==> config.mk <==
export PLATFORM = ihp-sg13g2
export DESIGN_NAME = fc_argmax
export DESIGN_NICKNAME = d
export VERILOG_FILES = /design/src/rtl/fc_argmax.sv
export SDC_FILE = /design/constraint.sdc
export NUM_CORES = 1
export LEC_CHECK = 0
export ABC_AREA = 0
export BUFFER_PORTS_ARGS = -buffer_cell sg13g2_buf_4
export CAP_MARGIN = 10
export CORE_MARGIN = 20
export CORE_UTILIZATION = 55
export CTS_BUF_LIST = sg13g2_buf_8
export CTS_CLUSTER_SIZE = 8
export DETAILED_ROUTE_END_ITERATION = 7
export PLACE_DENSITY = 0.78
export SYNTH_ARGS = -nofsm -noshare
export SYNTH_HDL_FRONTEND = slang
export SYNTH_SLANG_ARGS = --single-unit
==> constraint.sdc <==
create_clock -name clk -period 6.4 [get_ports clk]
set_clock_uncertainty 0.05 [all_clocks]
set_input_delay 0.96 -clock clk [delete_from_list [all_inputs] [get_ports clk]]
set_output_delay 0.96 -clock clk [all_outputs]
set_load 0.01 [all_outputs]
==> src/rtl/fc_argmax.sv <==
// fc_argmax
// ---------
// Picks the largest of N_CLASS unsigned neuron outputs and reports its index
// and value. A vector is captured in one cycle, then scanned one entry per
// cycle. A strict greater-than is used for replacement, so on ties the lowest
// index wins.
//
// Parameters
//   WIDTH    activation width of the upstream layer
//   IN       fan-in of the upstream layer; the neuron width is
//            ZW = 2*WIDTH + clog2(IN)
//   N_CLASS  number of entries compared (2..256)
//
// Ports
//   clk        rising-edge clock
//   rst        synchronous, active-high reset
//   z          N_CLASS unsigned entries of ZW bits each
//   in_valid   z is valid this cycle
//   in_ready   block can take z (only in IDLE, and never while rst is high)
//   out_class  index of the maximum entry
//   out_max    value of the maximum entry
//   out_valid  out_class / out_max are valid
//   out_ready  downstream takes the result
//   dbg_state  current FSM state, for debug visibility
//
// Handshake: a transfer happens on a rising edge where both valid and ready
// are high. The producer holds its payload until that edge; ready never
// depends on valid in the same cycle. out_class / out_max keep their last
// value after the transfer; only out_valid qualifies them.

module fc_argmax #(
    parameter  int WIDTH   = 8,
    parameter  int IN      = 128,
    parameter  int N_CLASS = 10,
    localparam int ZW      = WIDTH * 2 + $clog2(IN),
    localparam int IW      = $clog2(N_CLASS)
) (
    input  logic          clk,
    input  logic          rst,
    input  logic [ZW-1:0] z [0:N_CLASS-1],
    input  logic          in_valid,
    output logic          in_ready,
    output logic [IW-1:0] out_class,
    output logic [ZW-1:0] out_max,
    output logic          out_valid,
    input  logic          out_ready,
    output logic [1:0]    dbg_state
);

    typedef enum logic [1:0] {
        IDLE = 2'd0,
        SCAN = 2'd1,
        DONE = 2'd2
    } state_t;

    localparam logic [IW-1:0] LAST = IW'(N_CLASS - 1);

    state_t        state;
    state_t        state_next;
    logic [ZW-1:0] zr [0:N_CLASS-1];
    logic [IW-1:0] idx;
    logic [ZW-1:0] best;
    logic [IW-1:0] best_idx;
    logic          accept;
    logic          take;

    assign in_ready  = (state == IDLE) && !rst;
    assign accept    = in_valid && in_ready;
    // Strict compare: an equal later entry never displaces an earlier one.
    assign take      = zr[idx] > best;
    assign dbg_state = state;

    // State register
    always_ff @(posedge clk) begin
        if (rst) begin
            state <= IDLE;
        end else begin
            state <= state_next;
        end
    end

    // Next-state logic
    always_comb begin
        state_next = state;
        case (state)
            IDLE:    if (in_valid)     state_next = SCAN;
            SCAN:    if (idx == LAST)  state_next = DONE;
            DONE:    if (out_ready)    state_next = IDLE;
            default:                   state_next = IDLE;
        endcase
    end

    // Payload copy: only ever written on an accepted transfer.
    always_ff @(posedge clk) begin
        if (accept) begin
            zr <= z;
        end
    end

    // Scan datapath and registered result
    always_ff @(posedge clk) begin
        if (rst) begin
            out_valid <= 1'b0;
            out_class <= '0;
            out_max   <= '0;
            idx       <= '0;
            best      <= '0;
            best_idx  <= '0;
        end else begin
            case (state)
                IDLE: begin
                    if (in_valid) begin
                        // Entry 0 is the initial candidate; scanning starts at 1.
                        best     <= z[0];
                        best_idx <= '0;
                        idx      <= IW'(1);
                    end
                end
                SCAN: begin
                    if (take) begin
                        best     <= zr[idx];
                        best_idx <= idx;
                    end
                    if (idx == LAST) begin
                        // Fold the last comparison straight into the outputs
                        // so the result is ready on the same edge.
                        out_valid <= 1'b1;
                        out_class <= take ? idx : best_idx;
                        out_max   <= take ? zr[idx] : best;
                    end else begin
                        idx <= idx + 1'b1;
                    end
                end
                DONE: begin
                    if (out_ready) begin
                        out_valid <= 1'b0;
                    end
                end
                default: ;
            endcase
        end
    end

endmodule

==> results of run 1 <==
==> flip-flops by register name, summed over array words and instances, names as in the netlist <==
signal     flops
out_max       23
best          23
idx            4
zr           230
out_valid      1
out_class      4
best_idx       4
dbg_state      2
==> power groups by stage <==
stage / logic [mW] / clock network [mW] / registers (mW)
4_1_cts: 0.942 / 1.03 / 3.04
2_1_floorplan: 0.776 / 0 / 2.98
6_report: 0.946 / 1.02 / 3.04
3_5_place_dp: 0.937 / 0 / 3.06
5_1_grt: 1.03 / 1.09 / 3.06
3_3_place_gp: 0.920 / 0 / 3.05
==> cell type report <==
type                       count  share of cell area
sequential                   291               0.421
multi-input combinational    838               0.338
timing repair buffer         369               0.136
tie                          291              0.0624
clock buffer                  49              0.0342
inverter                      48             0.00783
clock inverter                 1            0.000322
==> cells in the final DEF, fill, tap and decap left out, drive strengths merged <==
cell	Yosys	final
and4	2	2
mux2	291	291
nand4	3	3
nor2	94	94
and2	15	15
a22oi	15	15
nand2	31	31
nor4	6	6
o21ai	86	86
a221oi	7	7
nor2b	16	16
or4	5	5
tiehi	1	291
nor3	32	32
nand3b	3	3
nand3	25	25
and3	3	3
xor2	1	1
a21oi	75	75
or2	8	8
buf	95	418
mux4	28	28
nand2b	11	11
xnor2	14	14
a21o	66	66
inv	48	49
or3	1	1
dfrbpq	291	291
==> worst min-delay path, stage by stage, from the launching register on <==
cell             delay, ns
sg13g2_dfrbpq_1       0.18
sg13g2_nand2_1        0.04
sg13g2_a21oi_1        0.05
==> cell families after synthesis <==
family | count (synthesis) | share of synthesized area
AOI/OAI and AO/OA | 249 | 0.0976
xor gates and xnor gates | 15 | 0.00797
buffers and inverters | 143 | 0.0589
DFF | 291 | 0.522
muxes | 319 | 0.232
other | 1 | 0.000266
and+or+nand+nor | 255 | 0.0808
==> per-layer routing <==
layer / wire [µm] / share of wire
Metal2: 29700 / 0.49
Metal3: 29100 / 0.48
Metal4: 2020 / 0.033
Metal5: 0 / 0
==> per-stage QoR <==
stage	cell area, µm²	util	worst slack, ns	power, mW
detailed placement	32700	0.670	2.63	4.00
floorplan	29400	-	4.11	3.76
global placement	32700	0.670	2.76	3.97
global route	33800	0.694	2.29	5.18
finish	33800	0.694	2.57	5.00
CTS	33800	0.694	2.61	5.01
==> worst max path at each step <==
stage | end | slack, ns | cells past startpoint
detailed placement | out_max[0] | 2.63 | 17
floorplan | in_ready | 4.11 | 2
CTS | out_max[0] | 2.61 | 17
finish | out_max[0] | 2.57 | 17
global route | out_max[0] | 2.29 | 17
global placement | out_max[2] | 2.76 | 17
==> flow_summary.json, run 1 <==
{
  "timing_worst_setup_path_type": "reg -> reg",
  "final_net_count": 2119,
  "power.leakage_nw": 1180,
  "initial_core_util": 0.561,
  "drc": 0,
  "post_route_cells_drive_above_1_share": 0.182,
  "placement.io_buffers": 264,
  "antenna_cells": 0,
  "hold_crit_class": "reg -> reg",
  "grt_util_metal2": 0.265,
  "area.sequential_um2": 14300,
  "slew-limit-headroom": 0.832,
  "max-clock-path-buffers": 3,
  "multi_input_comb_area_um2": 11400,
  "cts.root.buffer_cell": "sg13g2_buf_8",
  "grt_remaining_overflow": 0,
  "regToRegEndpoint": "out_max[0]",
  "hold_end": "out_class[1]",
  "synth_top_cell_by_area": "sg13g2_dfrbpq_1",
  "cts_htree_levels": 3,
  "critical_path.max_fanout": 8,
  "worst_setup_hold_path_clk_slew_ns": 0.03,
  "vias": 11000,
  "hold_path.startpoint": "out_class[1]",
  "timing.critical_path.cells": "buf_1 > buf_1 > buf_1 > mux4_1 > mux2_1 > a22oi_1 > nor2_1 > nand2b_1 > nor4_2 > and4_1 > o21ai_1 > a21oi_2 > buf_1 > buf_1 > buf_1 > mux2_1 > a21oi_2",
  "critical_path.top_delay_family": "buffers and inverters",
  "setup.reg_to_reg.worst_slack_ns": 2.57,
  "synth_area_leaders": "sg13g2_dfrbpq_1 52%, sg13g2_mux2_1 19%, sg13g2_mux4_1 3.9%, sg13g2_a21o_1 3.1%, sg13g2_o21ai_1 2.9%",
  "drt.antenna.violating_nets": 0,
  "die_height_um": 263,
  "share_comb_of_total_power": 0.189,
  "io_pins": 265,
  "min_tclk_post_route_ns": 3.83,
  "place_hpwl_um": 50900,
  "cts_hold_buffers": 0,
  "cp.required_ns": 6.51,
  "routed_wirelength_um": 60800,
  "setup_repair_after_global_routing_missed_its_margin": "no",
  "syn_area_um2": 27300,
  "vias_per_cell": 5.83,
  "use_metal4": 0.00395,
  "worst-r2r-cell-count": 17,
  "cpMostUsedCell": "sg13g2_buf_1",
  "cts.sink_count": 291,
  "yosys_register_bits": 291,
  "p_clk_frac": 0.204,
  "finalNonFillerCells": 1887,
  "timing.critical_path.to_type": "flip-flop",
  "pin_count_of_the_biggest_net_entering_global_routing": 9,
  "cpMaxStageDelayCell": "sg13g2_buf_1",
  "cp_num_buf_inv": 6,
  "seq_power_share": 0.607,
  "global_route_wire_length_before_repair_um": 89900,
  "cts_tree": "done",
  "whs_ns": 0.249,
  "initialDrtViolationCount": 632,
  "number_of_global_route_vias_before_repair": 11800,
  "worst_ir_drop_on_vdd_mv": 1.66,
  "syn-mean-instance-area_um2": 21.5,
  "fill_cells": 2172,
  "grt.busiest_layer": "Metal2",
  "die_area_um2": 69100,
  "worst_setup_path_startpoint": "idx[0]",
  "synth_ff_type": "sg13g2_dfrbpq_1",
  "power_switching_mw": 1.04,
  "first_pass_iters": 4,
  "swShare": 0.208,
  "maxClockFrequency_mhz": 261,
  "synth.distinct_cells": 37,
  "core_area_um2": 48700,
  "cells_after_dpl": 1837,
  "rr_startpoint": "idx[0]",
  "post_cts.resized_instances": 0,
  "internal_power_mw": 3.96,
  "netlist_top_cells_count": "291 x sg13g2_dfrbpq_1, 291 x sg13g2_mux2_1, 92 x sg13g2_nor2_1",
  "row_count": 58,
  "well_tap_count": 0,
  "cellPowerDensity_nw_per_um2": 148,
  "finalMaxSlewViolations": 0,
  "synthCells": 1273,
  "outcome": "complete, no violations",
  "yosysWarningCount": 1,
  "hold-path-cell-count": 2,
  "area_growth_pct": 23.9,
  "ys_seq_area_frac": 0.522,
  "finalSetupTns_ns": 0,
  "clock_buffers_created_by_tritoncts": 46,
  "clk-insertion-delay-late_ns": 0.29,
  "setup.worst_path.start_class": "flip-flop",
  "gr-usage-metal3": 0.197,
  "maxCapViolations": 0,
  "routedWlPerCell_um": 32.2,
  "dieWidth_um": 263,
  "cp_slowest_stage_delay_ns": 0.33,
  "worst_ep_arrival_time_ns": 3.94,
  "drv_fanout": 0,
  "min_period_over_period": 0.598,
  "worst_slew_pin_slew_ns": 0.420,
  "setup_viol": 0,
  "yosysTopAreaCellShare": 0.522,
  "count_of_endpoints_failing_hold_in_the_final_timing_report": 0,
  "gp_congestion": 0.575,
  "global_route_total_usage_across_every_layer": 0.115,
  "setup_repair_bufs_after_cts": 0,
  "number_of_antenna_violations_at_the_first_check_in_global_routing": 0
}
Note: power is estimated with default switching activity, not from simulation.
==> run 2: changes to the inputs <==
CORE_UTILIZATION = 52   (was 55)
PLACE_DENSITY = 0.77   (was 0.78)
clock period = 3.21 ns   (was 6.4 ns; I/O delays follow)
==> flow_summary.json, run 2 (synthesis results as in run 1) <==
{
  "outcome": "complete, no violations",
  "cts.root.buffer_cell": "sg13g2_buf_8",
  "timing_worst_setup_path_type": "reg -> reg",
  "vias_per_cell": 5.75,
  "worst_ir_drop_on_vdd_mv": 5.04,
  "min_tclk_post_route_ns": 3.00,
  "pin_count_of_the_biggest_net_entering_global_routing": 9,
  "power.leakage_nw": 1310,
  "final_net_count": 2141,
  "metal3_wirelength_um": 29200,
  "post_route_cells_drive_above_1_share": 0.187,
  "setup_viol": 0,
  "cp.required_ns": 3.32,
  "dieWidth_um": 269,
  "clock_buffers_created_by_tritoncts": 46,
  "grt_remaining_overflow": 0,
  "finalNonFillerCells": 1909,
  "postPlaceCellArea_um2": 32800,
  "top_signal_layer_used": "Metal5",
  "area.sequential_um2": 14300,
  "worst_setup_hold_path_clk_slew_ns": 0.03,
  "internal_power_mw": 7.92,
  "hold_crit_class": "reg -> reg",
  "drv_fanout": 0,
  "setup_repair_after_global_routing_missed_its_margin": "no",
  "antenna_cells": 0,
  "routedWlPerCell_um": 32.5,
  "whs_ns": 0.249,
  "design_area_um2": 34000,
  "cts_htree_levels": 3,
  "count_of_endpoints_failing_hold_in_the_final_timing_report": 0,
  "largestRegisters": "zr x230, best x23, out_max x23",
  "seq_power_share": 0.605,
  "maxClockFrequency_mhz": 333,
  "min_period_over_period": 0.934,
  "share_comb_of_total_power": 0.192,
  "timing.critical_path.to_type": "flip-flop",
  "number_of_global_route_vias_before_repair": 11800,
  "reg_with_most_ffs": "zr",
  "global_route_total_usage_across_every_layer": 0.111,
  "well_tap_count": 0,
  "setup.worst_path.start_class": "flip-flop",
  "fill_cells": 2377,
  "placement.io_buffers": 264,
  "totalPowerFinal_mw": 10.0,
  "io_pins": 265,
  "swShare": 0.209,
  "initialDrtViolationCount": 563,
  "die_height_um": 269,
  "die_area_um2": 72500,
  "largest_reg_flops": 230,
  "cellPowerDensity_nw_per_um2": 294,
  "initial_core_util": 0.535,
  "worst_ep_arrival_time_ns": 3.11,
  "cells_after_dpl": 1856,
  "vias": 11000,
  "metal4RoutedLength_um": 1780,
  "slew-limit-headroom": 0.838,
  "finalSetupTns_ns": 0,
  "multi_input_comb_area_um2": 11400,
  "worst_slew_pin_slew_ns": 0.407,
  "routed_wirelength_um": 62000,
  "critical_path.max_fanout": 8,
  "cts.sink_count": 291,
  "max-clock-path-buffers": 3,
  "number_of_antenna_violations_at_the_first_check_in_global_routing": 0,
  "row_count": 59,
  "cts_tree": "done",
  "wirelength_metal2_um": 31000,
  "finalMaxSlewViolations": 0,
  "layout_common_cells": "291 x sg13g2_mux2_1, 291 x sg13g2_dfrbpq_1, 291 x sg13g2_tiehi",
  "drc": 0,
  "area_growth_pct": 24.6,
  "place_hpwl_um": 51800,
  "drt.antenna.violating_nets": 0,
  "first_pass_iters": 4,
  "power_switching_mw": 2.09,
  "p_clk_frac": 0.203,
  "gp_congestion": 0.596,
  "core_area_um2": 51100,
  "clk-insertion-delay-late_ns": 0.30,
  "maxCapViolations": 0,
  "global_route_wire_length_before_repair_um": 90800
}
## run 2: critical path, stage by stage, from the launching register on
cell	delay [ns]
sg13g2_dfrbpq_1	0.19
sg13g2_buf_2	0.15
sg13g2_buf_2	0.19
sg13g2_buf_2	0.20
sg13g2_mux2_1	0.19
sg13g2_nor2_1	0.06
sg13g2_or4_1	0.25
sg13g2_and2_1	0.12
sg13g2_xnor2_1	0.12
sg13g2_and4_1	0.22
sg13g2_and4_1	0.23
sg13g2_o21ai_1	0.15
sg13g2_a21oi_2	0.11
sg13g2_buf_2	0.16
sg13g2_buf_1	0.20
sg13g2_mux2_1	0.21
sg13g2_a21oi_2	0.07
## run 2: through the flow
stage / setup WS (ns) / util
after global routing: 0.0313 / 0.666
after CTS: 0.175 / 0.666
final: 0.211 / 0.666
after global placement: 0.347 / 0.643
after detailed placement: 0.198 / 0.643
after floorplan: 0.996 / -
## run 2: area by class of cell
type,instances,area share
clock buffer,49,0.0340
tie,291,0.0621
timing repair buffer,391,0.140
sequential,291,0.419
multi-input combinational,838,0.336
clock inverter,1,0.000320
inverter,48,0.00778
## run 2: path summary, 6_finish.rpt
kind | start | end | slack (ns) | cells past startpoint
max reg2reg | idx[0] | out_max[13] | 0.21 | 16
min reg2reg | best_idx[3] | best_idx[3] | 0.25 | 2
max | idx[0] | out_max[13] | 0.21 | 16
min | best_idx[3] | best_idx[3] | 0.25 | 2
## run 2: timing repair
item,in CTS,in global routing
endpoints found under the setup margin,0,4
gates resized for setup,0,1
setup buffers,0,3
endpoints found under the hold margin,0,0
hold buffers,0,0
## run 2: routing by layer
metal	vias to the layer above	global-route usage
Metal1	5766	-
Metal2	4942	0.259
Metal3	271	0.189
Metal4	2	0.00344
Metal5	-	0
## run 2: power by group through the flow
stage | logic [mW] | registers [mW] | clock network (mW)
floorplan | 1.55 | 5.94 | 0
global placement | 1.84 | 6.09 | 0
detailed placement | 1.89 | 6.10 | 0
CTS | 1.90 | 6.06 | 2.05
global route | 2.08 | 6.11 | 2.18
finish | 1.92 | 6.05 | 2.03
==> run 3: changes to the inputs <==
SETUP_SLACK_MARGIN = 0.4   (was not set)
==> flow_summary.json, run 3 (synthesis results as in run 1) <==
{
  "layout_common_cells": "291 x sg13g2_mux2_1, 291 x sg13g2_dfrbpq_1, 291 x sg13g2_tiehi",
  "cpMostUsedCell": "sg13g2_a21oi_2",
  "core_area_um2": 51100,
  "worst_setup_path_startpoint": "idx[0]",
  "max-clock-path-buffers": 3,
  "vias": 11000,
  "count_of_endpoints_failing_hold_in_the_final_timing_report": 0,
  "post_route_cells_drive_above_1_share": 0.201,
  "final_net_count": 2148,
  "global_route_total_usage_across_every_layer": 0.111,
  "setup_repair_after_global_routing_missed_its_margin": "yes",
  "gp_congestion": 0.596,
  "slew-limit-headroom": 0.847,
  "global_route_wire_length_before_repair_um": 91000,
  "placement.io_buffers": 264,
  "initialDrtViolationCount": 457,
  "cp.required_ns": 3.32,
  "antenna_cells": 0,
  "drv_fanout": 0,
  "number_of_antenna_violations_at_the_first_check_in_global_routing": 0,
  "cts.root.buffer_cell": "sg13g2_buf_8",
  "critical_path.max_fanout": 8,
  "timing_worst_setup_path_type": "reg -> reg",
  "initial_core_util": 0.535,
  "cellPowerDensity_nw_per_um2": 294,
  "setup.reg_to_reg.worst_slack_ns": 0.51,
  "cts_hold_buffers": 0,
  "dieWidth_um": 269,
  "well_tap_count": 0,
  "worst_ep_arrival_time_ns": 2.81,
  "finalMaxSlewViolations": 0,
  "cells_after_dpl": 1856,
  "maxClockFrequency_mhz": 371,
  "design_area_um2": 34200,
  "worst-r2r-cell-count": 16,
  "cts_htree_levels": 3,
  "setup_viol": 0,
  "maxCapViolations": 0,
  "hold_path.startpoint": "best_idx[3]",
  "drc": 0,
  "largest_reg_flops": 230,
  "worst_setup_hold_path_clk_slew_ns": 0.03,
  "place_hpwl_um": 51800,
  "termination_of_the_worst_setup_path": "out_max[0]",
  "min_tclk_post_route_ns": 2.70,
  "cp_slowest_stage_delay_ns": 0.25,
  "worst_ir_drop_on_vdd_mv": 5.06,
  "reg_with_most_ffs": "zr",
  "area_growth_pct": 25.3,
  "postPlaceCellArea_um2": 32800,
  "outcome": "complete, no violations",
  "clk-insertion-delay-late_ns": 0.30,
  "number_of_global_route_vias_before_repair": 11800,
  "die_height_um": 269,
  "finalNonFillerCells": 1916,
  "die_area_um2": 72500,
  "min_period_over_period": 0.840,
  "first_pass_iters": 4,
  "largestRegisters": "zr x230, best x23, out_max x23",
  "cts_tree": "done",
  "timing.critical_path.cells": "buf_1 > buf_2 > buf_2 > mux2_1 > nor2_1 > nor3_2 > a21oi_2 > xnor2_1 > nor4_2 > and4_2 > o21ai_1 > a21oi_2 > buf_4 > buf_4 > mux2_1 > a21oi_2",
  "vias_per_cell": 5.75,
  "regToRegEndpoint": "out_max[0]",
  "drt.antenna.violating_nets": 0,
  "setup.worst_path.start_class": "flip-flop",
  "grt_remaining_overflow": 0,
  "clock_buffers_created_by_tritoncts": 46,
  "finalSetupTns_ns": 0,
  "power.leakage_nw": 1300,
  "rr_startpoint": "idx[0]",
  "timing.critical_path.to_type": "flip-flop",
  "cts.sink_count": 291,
  "pin_count_of_the_biggest_net_entering_global_routing": 9,
  "worst_slew_pin_slew_ns": 0.383,
  "cpMaxStageDelayCell": "sg13g2_mux2_1",
  "row_count": 59,
  "routedWlPerCell_um": 32.5,
  "io_pins": 265,
  "hold_crit_class": "reg -> reg",
  "routed_wirelength_um": 62200,
  "hold-path-cell-count": 2,
  "utilization": 0.670
}
==> run 3: cell count changes in the layout (fill, tap and decap cells not counted) <==
cell / previous run / this run
sg13g2_and4_1: 2 / 1
sg13g2_a21oi_1: 56 / 54
sg13g2_and2_2: 0 / 2
sg13g2_buf_2: 14 / 24
sg13g2_and2_1: 15 / 13
sg13g2_a21oi_2: 19 / 21
sg13g2_and4_2: 0 / 1
sg13g2_buf_4: 264 / 273
sg13g2_buf_1: 113 / 100
sg13g2_nand2b_2: 0 / 1
sg13g2_nand2b_1: 11 / 10
sg13g2_nor3_2: 0 / 3
sg13g2_nor3_1: 32 / 29
sg13g2_buf_8: 49 / 50
==> run 3: layout make-up <==
class                           count  area (µm²)
Sequential cell                   291       14300
Multi-Input combinational cell    838       11500
Tie cell                          291        2110
Clock inverter                      1        10.9
Inverter                           48         265
Timing Repair Buffer              398        4930
Clock buffer                       49        1160
Fill cell                        2366       16800
==> run 3: timing repair <==
item / 4_1_cts / 5_1_grt
gates cloned: 0 / 0
setup buffers: 1 / 9
pin swaps: 0 / 12
setup endpoints to repair: 46 / 52
gates resized for setup: 9 / 30
==> run 3: critical path, delay by kind of cell, from the launching register on <==
family	cells	cell delay (ns)
buffers and inverters	5	0.69
and+or+nand+nor	4	0.64
muxes	2	0.42
AOI/OAI and AO/OA	4	0.39
DFF	1	0.20
xor gates and xnor gates	1	0.15
==> run 3: power by group <==
part           internal [mW]  switching (mW)  total (mW)
combinational           1.08           0.889        1.97
clock                   1.13           0.905        2.03
sequential              5.75           0.309        6.06
total                   7.96            2.10        10.1
==> run 3: worst min-delay path by stage <==
stage	end	slack (ns)
after floorplan	zr[225]	0.23
after global placement	out_class[1]	0.24
after detailed placement	out_class[2]	0.25
after CTS	best_idx[3]	0.26
after global routing	out_class[1]	0.27
final	best_idx[3]	0.25
==> run 3: per-layer routing <==
layer / share of wire / global-route usage / routed length (µm) / vias to the layer above
Metal5: 0.00039 / 0 / 24 / -
Metal1: - / - / - / 5778
Metal4: 0.031 / 0.00344 / 1940 / 4
Metal2: 0.50 / 0.259 / 31000 / 4984
Metal3: 0.47 / 0.189 / 29200 / 255
==> run 3: per-stage QoR <==
step	hold WS (ns)	setup WS, ns	power, mW
6_report	0.249	0.512	10.1
5_1_grt	0.269	0.368	10.4
4_1_cts	0.256	0.392	10.0
3_5_place_dp	0.246	0.198	7.99
3_3_place_gp	0.241	0.347	7.93
2_1_floorplan	0.227	0.996	7.49
